==> config.mk <==
export PLATFORM = asap7
export DESIGN_NAME = sort_dispatch_ctrl
export DESIGN_NICKNAME = d
export VERILOG_FILES = /design/src/rtl/sort_dispatch_ctrl.sv
export SDC_FILE = /design/constraint.sdc
export NUM_CORES = 1
export LEC_CHECK = 0
export ABC_AREA = 0
export BUFFER_PORTS_ARGS = -buffer_cell BUFx2_ASAP7_75t_R
export CORE_MARGIN = 0.5
export CORE_UTILIZATION = 55
export CORNER = TC
export DETAILED_ROUTE_END_ITERATION = 8
export PLACE_DENSITY = 0.79
export SKIP_LAST_GASP = 1
export SLEW_MARGIN = 25
export SYNTH_ARGS = -nofsm -noshare
export SYNTH_HDL_FRONTEND = slang
export SYNTH_SLANG_ARGS = --single-unit
==> constraint.sdc <==
# times in ps, capacitances in fF
create_clock -name clk -period 540 [get_ports clk]
set_input_delay 81 -clock clk [delete_from_list [all_inputs] [get_ports clk]]
set_output_delay 81 -clock clk [all_outputs]
set_load 10 [all_outputs]
==> src/rtl/sort_dispatch_ctrl.sv <==
// Front-end scheduler for the odd-even merge sort network: gathers port cells into frames,
// launches them under credit control, tracks them with a token pipe and buffers sorted frames.
module sort_dispatch_ctrl #(
    parameter  int PORT_NUB     = 8,
    parameter  int DATA_WIDTH   = 32,
    parameter  int SORT_LATENCY = 6,
    parameter  int MAX_WAIT     = 4,
    parameter  int FIFO_DEPTH   = 4,
    localparam int L            = $clog2(PORT_NUB),
    localparam int W            = 1 + 2*L + DATA_WIDTH,
    localparam int WT           = PORT_NUB*W
) (
    input  logic                           clk,
    input  logic                           rst_n,
    input  logic [PORT_NUB-1:0]            in_valid,
    input  logic [PORT_NUB*L-1:0]          in_dest,
    input  logic [PORT_NUB*DATA_WIDTH-1:0] in_data,
    output logic [PORT_NUB-1:0]            in_ready,
    output logic [WT-1:0]                  sort_in,
    input  logic [WT-1:0]                  sort_out,
    output logic                           out_valid,
    output logic [WT-1:0]                  out_frame,
    output logic [L:0]                     out_cnt,
    input  logic                           out_ready,
    output logic                           busy
);

    localparam int CW   = L + 1;
    localparam int FL   = $clog2(FIFO_DEPTH);
    localparam int FCW  = FL + 1;
    localparam int WW   = $clog2(MAX_WAIT + 2);
    localparam int OW   = $clog2(SORT_LATENCY + FIFO_DEPTH + 2) + 1;

    logic [WT-1:0]       r_sort_in;
    logic [SORT_LATENCY:0] r_tok;
    logic [CW-1:0]       r_tok_cnt [SORT_LATENCY+1];
    logic [WT-1:0]       r_mem     [FIFO_DEPTH];
    logic [CW-1:0]       r_mem_cnt [FIFO_DEPTH];
    logic [FL-1:0]       r_wr_ptr;
    logic [FL-1:0]       r_rd_ptr;
    logic [FCW-1:0]      r_fifo_cnt;
    logic [WW-1:0]       r_wait;

    logic                w_any;
    logic                w_all;
    logic                w_credit;
    logic                w_launch;
    logic                w_push;
    logic                w_pop;
    logic [OW-1:0]       w_occ;
    logic [CW-1:0]       w_nvalid;
    logic [WT-1:0]       w_frame;

    // Occupancy counts every frame already committed to a FIFO slot: in flight or stored.
    always_comb begin
        w_occ = OW'(r_fifo_cnt);
        for (int k = 0; k <= SORT_LATENCY; k++) begin
            w_occ = w_occ + OW'(r_tok[k]);
        end
    end

    always_comb begin
        w_frame  = '0;
        w_nvalid = '0;
        for (int i = 0; i < PORT_NUB; i++) begin
            if (in_valid[i]) begin
                w_frame[i*W +: W] = {1'b1, in_dest[i*L +: L], L'(i),
                                     in_data[i*DATA_WIDTH +: DATA_WIDTH]};
                w_nvalid          = w_nvalid + CW'(1);
            end
        end
    end

    assign w_any    = |in_valid;
    assign w_all    = &in_valid;
    assign w_credit = (w_occ < OW'(FIFO_DEPTH));
    assign w_launch = rst_n & w_credit & w_any & (w_all | (r_wait == WW'(MAX_WAIT)));
    assign w_push   = r_tok[SORT_LATENCY];
    assign w_pop    = out_valid & out_ready;

    always_ff @(posedge clk) begin
        if (!rst_n) begin
            r_wait     <= '0;
            r_tok      <= '0;
            r_sort_in  <= '0;
            r_wr_ptr   <= '0;
            r_rd_ptr   <= '0;
            r_fifo_cnt <= '0;
        end else begin
            if (!w_any || w_launch) begin
                r_wait <= '0;
            end else if (r_wait != WW'(MAX_WAIT)) begin
                r_wait <= r_wait + WW'(1);
            end
            r_tok     <= {r_tok[SORT_LATENCY-1:0], w_launch};
            r_sort_in <= w_launch ? w_frame : '0;
            if (w_push) begin
                r_wr_ptr <= r_wr_ptr + FL'(1);
            end
            if (w_pop) begin
                r_rd_ptr <= r_rd_ptr + FL'(1);
            end
            case ({w_push, w_pop})
                2'b10:   r_fifo_cnt <= r_fifo_cnt + FCW'(1);
                2'b01:   r_fifo_cnt <= r_fifo_cnt - FCW'(1);
                default: r_fifo_cnt <= r_fifo_cnt;
            endcase
        end
    end

    // Payload storage carries no reset; the token and FIFO count decide what is meaningful.
    always_ff @(posedge clk) begin
        r_tok_cnt[0] <= w_nvalid;
        for (int k = 1; k <= SORT_LATENCY; k++) begin
            r_tok_cnt[k] <= r_tok_cnt[k-1];
        end
        if (w_push) begin
            r_mem[r_wr_ptr]     <= sort_out;
            r_mem_cnt[r_wr_ptr] <= r_tok_cnt[SORT_LATENCY];
        end
    end

    assign in_ready  = {PORT_NUB{w_launch}};
    assign sort_in   = r_sort_in;
    assign out_valid = (r_fifo_cnt != '0);
    assign out_frame = out_valid ? r_mem[r_rd_ptr] : '0;
    assign out_cnt   = out_valid ? r_mem_cnt[r_rd_ptr] : '0;
    assign busy      = (|r_tok) | out_valid;

endmodule
==> flow_summary.json, run 1 <==
{
  "port_buffers": 1228,
  "die-height_um": 43.2,
  "slew_violations": 0,
  "path_class": "flop to primary output",
  "switching_share": 0.222,
  "hp-start": "sort_out[244]",
  "slew_headroom": 0.142,
  "yosysSeqAreaShare": 0.477,
  "htree_levels": 3,
  "startpoint": "r_tok[0]",
  "p_seq_frac": 0.543,
  "period_needed_ps": 565,
  "fin_util": 0.666,
  "viasPerCell": 7.54,
  "synth_area_per_cell_um2": 0.127,
  "drc_errors": 0,
  "grt_pass1_wl_mm": 38.6,
  "grt_pass1_vias": 69600,
  "slowest_stage": "FAx1",
  "finalSetupViolCount": 18,
  "synthTopCellsByArea": "DFFHQNx1 48%, AO21x1 11%, OA211x2 7.6%, AND2x2 5.9%, NAND2x1 5.8%",
  "p_int_mw": 5.13,
  "pre_cts_ws_ps": 68.8,
  "violations": "setup timing",
  "dp_hpwl_mm": 16.6,
  "required_ps": 459,
  "p_switching_mw": 1.47,
  "crit_path_end_kind": "primary output",
  "timing.fmax_ghz": 1.77,
  "io_pins": 1241,
  "synth_top_area_cell": "DFFHQNx1",
  "fin_crit_sh": 1.05,
  "yosysWarnings": 1,
  "vdd_drop_max_uv": 3490,
  "path_cells": "INVx2 > FAx1 > FAx1 > INVx1 > MAJx2 > OA22x2 > OA211x2 > BUFx6f",
  "die_width_um": 43.2,
  "cap_violations": 0,
  "cts_buffers": 84,
  "hold_viol_final": 0,
  "netlist_area_um2": 978,
  "die-area_um2": 1860,
  "synth_flop_cell": "DFFHQNx1",
  "clkPwrFrac": 0.396,
  "clkSinkCount": 1599,
  "syn_to_final_growth_pct": 20.0,
  "final.setup.tns_ps": -249,
  "cts_tree": "done",
  "num-nets-final": 10200,
  "cp_max_fo": 6,
  "grt_usage": 0.164,
  "ys_ff_latch": 1599,
  "clock_path_buffers": 3,
  "status": "finished, violations left",
  "async_reset_ff_frac": 0,
  "initial_utilization": 0.555,
  "post-route-worst-setup-slack_ps": -24.7,
  "synthCells": 7723,
  "drt-wirelength-per-cell_um": 2.64,
  "dr.pass1.iters": 5,
  "fin_area_um2": 1170,
  "worst_pin_slew_ps": 274,
  "rsz0062_at_grt": "true",
  "grt_overflow": 0,
  "power_mw": 6.60,
  "clk_pin_slew_ps": 19,
  "reg2reg_from": "r_tok[0]",
  "skew_ps": 10.6,
  "p_leak_nw": 1300,
  "final_antenna_net_count": 0,
  "max_stage_delay_ps": 68,
  "min_path_type": "input pin to flop",
  "setup.worst_path.start_class": "flop",
  "root_buffer": "BUFx8",
  "p_per_area_nw_per_um2": 5630,
  "clk_latency_ps": 111,
  "cpMostUsedCell": "FAx1",
  "routed_wirelength_mm": 26.6,
  "placed_cell_area_um2": 1050,
  "synth.distinct_cells": 33,
  "antenna_cells": 0,
  "num_rows": 155,
  "crit_arrival_ps": 484,
  "p_comb_frac": 0.061,
  "drt_iter0_drc": 1899,
  "core_area_um2": 1760,
  "gp_congestion": 0.677,
  "grt_max_degree": 209,
  "yosysTopAreaCellShare": 0.477,
  "drive_gt1_frac": 0.441,
  "via_count": 76100
}
## kinds of logic after synthesis
logic type,synth area share
simple gates,0.202
flops,0.477
buf+inv,0.0917
other cells,0.0000447
fa+ha+maj,0.00109
xor+xnor,0.00231
compound gates,0.226
## power groups by stage
| stage | combinational [mW] | sequential (mW) | clock [mW] |
|---|---|---|---|
| after global placement | 0.250 | 3.71 | 0 |
| after CTS | 0.390 | 3.59 | 2.61 |
| after floorplan | 0.132 | 3.71 | 0 |
| after detailed placement | 0.252 | 3.71 | 0 |
| after global routing | 0.415 | 3.58 | 2.71 |
| final | 0.404 | 3.58 | 2.61 |
## metrics by stage
| stage | cells | hold slack, ps |
|---|---|---|
| 2_1_floorplan | 7734 | 42.4 |
| 3_3_place_gp | 8835 | 42.7 |
| 3_5_place_dp | 8835 | 42.7 |
| 4_1_cts | 10100 | 0.0132 |
| 5_1_grt | 10100 | 0.293 |
| 6_report | 10100 | 11.7 |
## routing by layer
metal / wire length, um / global-route usage
M4: 3500 / 0.0484
M7: 19 / 0.000950
M6: 24 / 0.00137
M5: 2200 / 0.0784
M3: 12800 / 0.339
M2: 8050 / 0.335
## state kept, by name (all words and copies together) (netlist names), 3 cells and up, named ones only
name and cells:
r_mem 1248, r_tok_cnt 28, r_tok 7, r_wait 3
r_mem_cnt 16, sort_in 288, r_fifo_cnt 3
## placed cells by master (no fill, tap or decap), types with 7 or more instances in the layout
master and count:
AND2x2 655, AND3x1 290, AND4x1 9, AO21x1 1251
AOI21x1 9, BUFx10 21, BUFx12f 8, BUFx16f 89
BUFx2 2279, BUFx24 14, BUFx3 72, BUFx4f 19
BUFx6f 56, BUFx8 11, DFFHQNx1 1594, INVx1 968
INVx3 13, INVx6 7, NAND2x1 630, NAND2x2 13
NOR2x1 627, OA211x2 642, OA21x2 332, OAI21x1 7
OR3x1 14, OR4x1 7, TIELOx1 12, XNOR2x2 7
## Yosys cell counts, types with 5 or more instances
cell type and count:
XNOR2x2 7, AND2x2 655, AOI21x1 9, OA211x2 641
AO21x1 1251, OR4x1 7, BUFx6f 14, OA21x2 332
NAND2x1 643, AND4x1 9, DFFHQNx1 1599, OR3x1 14
INVx1 972, MAJx2 5, NOR2x1 627, AND3x1 292
XOR2x2 6, OAI21x1 7, BUFx2 613
## repair_timing
action | in CTS | in global routing
setup buffers | 8 | 15
resized for setup | 42 | 73
pin swaps | 4 | 29
hold buffers | 1060 | 4
endpoints found under the setup margin | 174 | 270
gates cloned | 1 | 15
endpoints found under the hold margin | 1431 | 7
## critical path, delay by kind of cell, from the launching register on
| kind | cells | cell delay, ps |
|---|---|---|
| adders and majority gates | 3 | 148 |
| AOI/OAI and AO/OA | 2 | 86 |
| buffers and inverters | 3 | 73 |
| DFF | 1 | 58 |
## layout make-up
cell class,count,area (um2)
Fill cell,7862,588
Sequential cell,1599,466
Multi-Input combinational cell,4520,422
Timing Repair Buffer,2446,192
Inverter,974,43.0
Clock buffer,123,34.0
Tap cell,388,11.3
Clock inverter,28,3.43
Tie cell,12,0.525
## path summary, 6_finish.rpt
check	to	slack [ps]	cells after the start
worst max register to register	sort_in[74]	11	13
worst min-delay path	r_mem[0][244]	12	3
worst min register to register	r_tok_cnt[2][0]	34	1
worst max-delay path	in_ready[1]	-25	8
(Power assumes the default switching activity.)
==> run 2, diff against run 1 <==
--- a/config.mk
+++ b/config.mk
@@ -8,10 +8,10 @@
 export ABC_AREA = 0
 export BUFFER_PORTS_ARGS = -buffer_cell BUFx2_ASAP7_75t_R
 export CORE_MARGIN = 0.5
-export CORE_UTILIZATION = 55
+export CORE_UTILIZATION = 57
 export CORNER = TC
 export DETAILED_ROUTE_END_ITERATION = 8
-export PLACE_DENSITY = 0.79
+export PLACE_DENSITY = 0.82
 export SKIP_LAST_GASP = 1
 export SLEW_MARGIN = 25
 export SYNTH_ARGS = -nofsm -noshare
==> constraint.sdc (replaced) <==
# times in ps, capacitances in fF
create_clock -name clk -period 540 [get_ports clk]
set_input_delay 81 -clock clk [delete_from_list [all_inputs] [get_ports clk]]
set_output_delay 81 -clock clk [all_outputs]
set_load 5 [all_outputs]
==> run 2 against run 1 <==
The flow still finishes with violations (setup timing); first-iteration DRC count is 14% higher; clock-buffer cell count up 8; critical path depth stayed put; wire length rose by 1.8%; highest routed layer unchanged; worst hold slack worse by 1.5 ps; clock skew rose by 0.65 ps; sequential power about the same; core utilization grew 1.9 points; cell count about the same; global-route usage rose by 0.67 points.
==> flow_summary.json, run 2 (synthesis gave the netlist of run 1 again) <==
{
  "final.setup.tns_ps": -646,
  "period_needed_ps": 578,
  "placed_cell_area_um2": 1050,
  "final_antenna_net_count": 0,
  "die_width_um": 42.4,
  "power_mw": 6.51,
  "gp_congestion": 0.681,
  "cpMostUsedCell": "FAx1",
  "fin_area_um2": 1170,
  "clkSinkCount": 1599,
  "final_common_cell": "BUFx2",
  "initial_utilization": 0.572,
  "nFillCells": 7404,
  "path_class": "flop to primary output",
  "io_pins": 1241,
  "grt_max_degree": 317,
  "post-route-worst-setup-slack_ps": -38.1,
  "clk_latency_ps": 112,
  "die-area_um2": 1800,
  "antenna_cells": 0,
  "core_area_um2": 1710,
  "drc_errors": 0,
  "p_per_area_nw_per_um2": 5560,
  "grt_pass1_vias": 69700,
  "syn_to_final_growth_pct": 19.8,
  "status": "finished, violations left",
  "clk_pin_slew_ps": 23,
  "crit_path_end_kind": "primary output",
  "drt_iter0_drc": 2167,
  "final_cell_mix": "2,307 x BUFx2, 1,595 x DFFHQNx1, 1,251 x AO21x1",
  "cp_max_fo": 6,
  "skew_ps": 11.2,
  "setup.worst_path.start_class": "flop",
  "finalSetupViolCount": 96,
  "drive_gt1_frac": 0.440,
  "crit_arrival_ps": 497,
  "die-height_um": 42.4,
  "p_leak_nw": 1300,
  "slowest_stage": "FAx1",
  "htree_levels": 3,
  "slew_headroom": 0.153,
  "port_buffers": 1228,
  "drt-wirelength-per-cell_um": 2.68,
  "cap_violations": 0,
  "dpl.cell_count": 8833,
  "cts_buffers": 85,
  "final-seq-area_um2": 466,
  "cts_tree": "done",
  "hp-start": "sort_out[160]",
  "vdd_drop_max_uv": 3360,
  "grt_pass1_wl_mm": 38.9,
  "largest_register_ffs": 1248,
  "slew_violations": 0,
  "viasPerCell": 7.65,
  "dp_hpwl_mm": 16.6,
  "root_buffer": "BUFx8",
  "dr.pass1.iters": 7,
  "required_ps": 459,
  "top_register": "r_mem",
  "timing.fmax_ghz": 1.73,
  "stdcell_count": 10100,
  "rsz0062_at_grt": "true",
  "hold_viol_final": 0,
  "worst_pin_slew_ps": 271,
  "num_rows": 153,
  "min_path_type": "input pin to flop",
  "clock_path_buffers": 3,
  "path_cells": "INVx2 > FAx1 > FAx1 > INVx1 > MAJx2 > OA22x2 > OA211x2 > BUFx6f",
  "num-nets-final": 10300,
  "grt_overflow": 0,
  "fin_crit_sh": 1.07,
  "max_stage_delay_ps": 76,
  "violations": "setup timing",
  "multi_input_area_um2": 422,
  "reg2reg_from": "r_tok[0]",
  "grt_usage": 0.170,
  "routed_wirelength_mm": 27.1,
  "startpoint": "r_tok[0]",
  "via_count": 77300
}
[run 2: cell count changes in the layout (fill, tap and decap cells not counted), sizes merged]
cell	change
OA211	+1
CKINVDC	+2
BUF	+19
INV	-8
[run 2: worst paths after layout]
check,endpoint,slack [ps],depth (start not counted)
setup / recovery,in_ready[0],-38,8
hold / removal,r_mem[1][160],10,3
setup reg to reg,sort_in[3],-14,13
hold reg to reg,r_tok_cnt[4][3],33,1
[run 2: timing repair]
item / in CTS / in global routing
gates resized for setup: 27 / 24
hold endpoints to repair: 1413 / 3
pin swaps: 6 / 4
setup buffers: 12 / 9
cloned: 2 / 9
setup endpoints to repair: 64 / 274
hold buffers: 1074 / 2
[run 2: routing by layer]
layer  GRT usage  wire [um]  up-vias
M7      0.000705         26        -
M6      0.000761         21       20
M5        0.0791       2200       52
M4        0.0521       3740     1446
M3         0.349      12900     6766
M2         0.354       8220    40300
M1             -          -    28700
[run 2: layout make-up]
cell class              count  area share
multi-input cells        4521       0.360
clock inverters            22     0.00309
well taps                 383     0.00954
tie cells                  12    0.000448
flip-flops and latches   1599       0.398
clock buffers             131      0.0279
repair buffers           2457       0.164
inverters                 974      0.0365
[run 2: worst max-delay path: cells and delay by family, from the launching register on]
kind                       cells  cell delay, ps
DFF                            1              60
adders and majority gates      3             161
buffers and inverters          3              72
AOI/OAI and AO/OA              2              84
[run 2: metrics by stage]
| stage | setup slack (ps) | utilization | hold WS (ps) |
|---|---|---|---|
| finish | -38.1 | 0.685 | 10.3 |
| global route | -55.5 | 0.685 | 0.00322 |
| CTS | -36.9 | 0.682 | 0.0125 |
| detailed placement | 25.7 | 0.613 | 42.7 |
| global placement | 28.3 | 0.613 | 43.1 |
| floorplan | 75.5 | - | 42.4 |
[run 2: power by group]
group	total, mW	switching, mW	internal, mW
logic	0.388	0.172	0.215
registers	3.58	0.0204	3.56
clock network	2.53	1.25	1.28
==> run 3, diff against run 2 <==
--- a/config.mk
+++ b/config.mk
@@ -11,6 +11,7 @@
 export CORE_UTILIZATION = 57
 export CORNER = TC
 export DETAILED_ROUTE_END_ITERATION = 8
+export GPL_TIMING_DRIVEN = 0
 export PLACE_DENSITY = 0.82
 export SKIP_LAST_GASP = 1
 export SLEW_MARGIN = 25
==> run 3 against run 2 <==
The flow still finishes with violations (setup timing); wire length up 11%; core utilization up 1.2 points; fmax down 0.62%; sequential share of layout area down 0.67 points; first-iteration DRC count down 2.1%; clock-buffer cell count down 1; register-to-register slack better by 61 ps; critical path depth up 2; critical endpoint unchanged; largest cell class unchanged.
==> flow_summary.json, run 3 (synthesis gave the netlist of run 1 again) <==
{
  "status": "finished, violations left",
  "violations": "setup timing",
  "die-area_um2": 1800,
  "min_path_type": "input pin to flop",
  "syn_to_final_growth_pct": 21.8,
  "dr.pass1.iters": 6,
  "p_leak_nw": 1320,
  "drc_errors": 0,
  "die_width_um": 42.4,
  "stdcell_count": 10500,
  "drive_gt1_frac": 0.459,
  "num-nets-final": 10600,
  "grt_pass1_vias": 73100,
  "cap_violations": 0,
  "setup.worst_path.start_class": "flop",
  "grt_overflow": 0,
  "period_needed_ps": 582,
  "root_buffer": "BUFx8",
  "cts_buffers": 85,
  "required_ps": 459,
  "hp-start": "sort_out[142]",
  "path_cells": "INVx2 > FAx1 > FAx1 > INVx1 > OA211x2 > OA21x2 > OA211x2 > BUFx6f > BUFx6f > BUFx12f",
  "crit_arrival_ps": 501,
  "vdd_drop_max_uv": 3360,
  "slowest_stage": "FAx1",
  "finalSetupViolCount": 8,
  "crit_path_end_kind": "primary output",
  "largest_register_ffs": 1248,
  "crit_family": "adder cells",
  "slew_violations": 0,
  "grt_pass1_wl_mm": 43.2,
  "startpoint": "r_tok[1]",
  "grt_max_degree": 27,
  "antenna_cells": 0,
  "num_rows": 153,
  "cp_max_fo": 5,
  "initial_utilization": 0.572,
  "viasPerCell": 7.70,
  "cts_tree": "done",
  "die-height_um": 42.4,
  "via_count": 80600,
  "clk_pin_slew_ps": 25,
  "dp_hpwl_mm": 21.3,
  "hold_viol_final": 0,
  "grt_usage": 0.194,
  "fin_util": 0.697,
  "routed_wirelength_mm": 30.2,
  "slew_headroom": 0.639,
  "rsz0062_at_grt": "true",
  "path_class": "flop to primary output",
  "htree_levels": 3,
  "core_area_um2": 1710,
  "worst_pin_slew_ps": 116,
  "path_buf_inv": 5,
  "power_mw": 6.74,
  "skew_ps": 9.31,
  "io_pins": 1241,
  "clock_path_buffers": 3,
  "dpl.cell_count": 9344,
  "clk_latency_ps": 112,
  "post-route-worst-setup-slack_ps": -41.7,
  "fin_crit_sh": 1.08,
  "reg2reg_from": "r_tok[1]",
  "timing.fmax_ghz": 1.72,
  "clkSinkCount": 1599,
  "final_antenna_net_count": 0,
  "final_common_cell": "BUFx2",
  "drt_iter0_drc": 2121,
  "drt-wirelength-per-cell_um": 2.88,
  "max_stage_delay_ps": 66,
  "top_register": "r_mem",
  "port_buffers": 1227,
  "final_cell_mix": "2,769 x BUFx2, 1,599 x DFFHQNx1, 1,251 x AO21x1",
  "p_per_area_nw_per_um2": 5660,
  "gp_congestion": 0.693
}
==> run 3: changes by cell type in the layout (fill, tap and decap cells not counted), sizes merged <==
cell / delta
OA211: -2
CKINVDC: -2
BUF: +357
INV: +8
==> run 3: routing by layer <==
metal | vias up | wire length, um | track usage
M5 | 52 | 2580 | 0.0959
M3 | 7384 | 14500 | 0.399
M7 | - | 48 | 0.00328
M2 | 42300 | 8910 | 0.392
M1 | 29400 | - | -
M6 | 28 | 13 | 0.000311
M4 | 1392 | 4160 | 0.0641
==> run 3: worst paths after layout <==
| path | to | slack [ps] | depth (start not counted) |
|---|---|---|---|
| worst min-delay path | r_mem[1][142] | 8 | 3 |
| worst max register to register | sort_in[201] | 47 | 13 |
| worst min register to register | r_tok_cnt[6][3] | 30 | 1 |
| worst max-delay path | in_ready[0] | -42 | 10 |
==> run 3: repair_timing <==
item,CTS,global route
hold endpoints to repair,1307,2
endpoints found under the setup margin,108,65
cloned,2,0
resized for setup,40,26
pin swaps,6,4
hold buffers,949,2
setup buffers,6,1
==> run 3: power breakdown <==
part	total, mW	switching, mW	leakage [nW]	internal [mW]
clock	2.77	1.29	61.2	1.48
sequential	3.58	0.0206	350	3.56
combinational	0.390	0.176	910	0.213
total	6.74	1.49	1320	5.25
==> run 3: tightest hold or removal path, cell delays in order <==
cell and delay (ps):
BUFx2 16, BUFx2 21, AO21x1 22
==> run 3: layout make-up <==
type | instances | area, um2
plain buffers | 628 | 47.7
clock buffers | 130 | 36.8
clock inverters | 28 | 3.66
fillers | 8002 | 518
inverters | 974 | 42.7
multi-input cells | 4519 | 422
flip-flops and latches | 1599 | 466
well taps | 383 | 11.2
tie cells | 12 | 0.525
repair buffers | 2187 | 160
==> run 3: metrics by stage <==
stage	area, um2	setup TNS (ps)	hold WS, ps	worst slack [ps]
floorplan	978	0	42.4	75.5
global placement	1080	-11.0	42.8	-2.06
finish	1190	-309	7.94	-41.7
CTS	1190	-421	0.0420	-54.3
global route	1190	-490	0.193	-62.9
detailed placement	1080	-55.0	42.7	-9.27
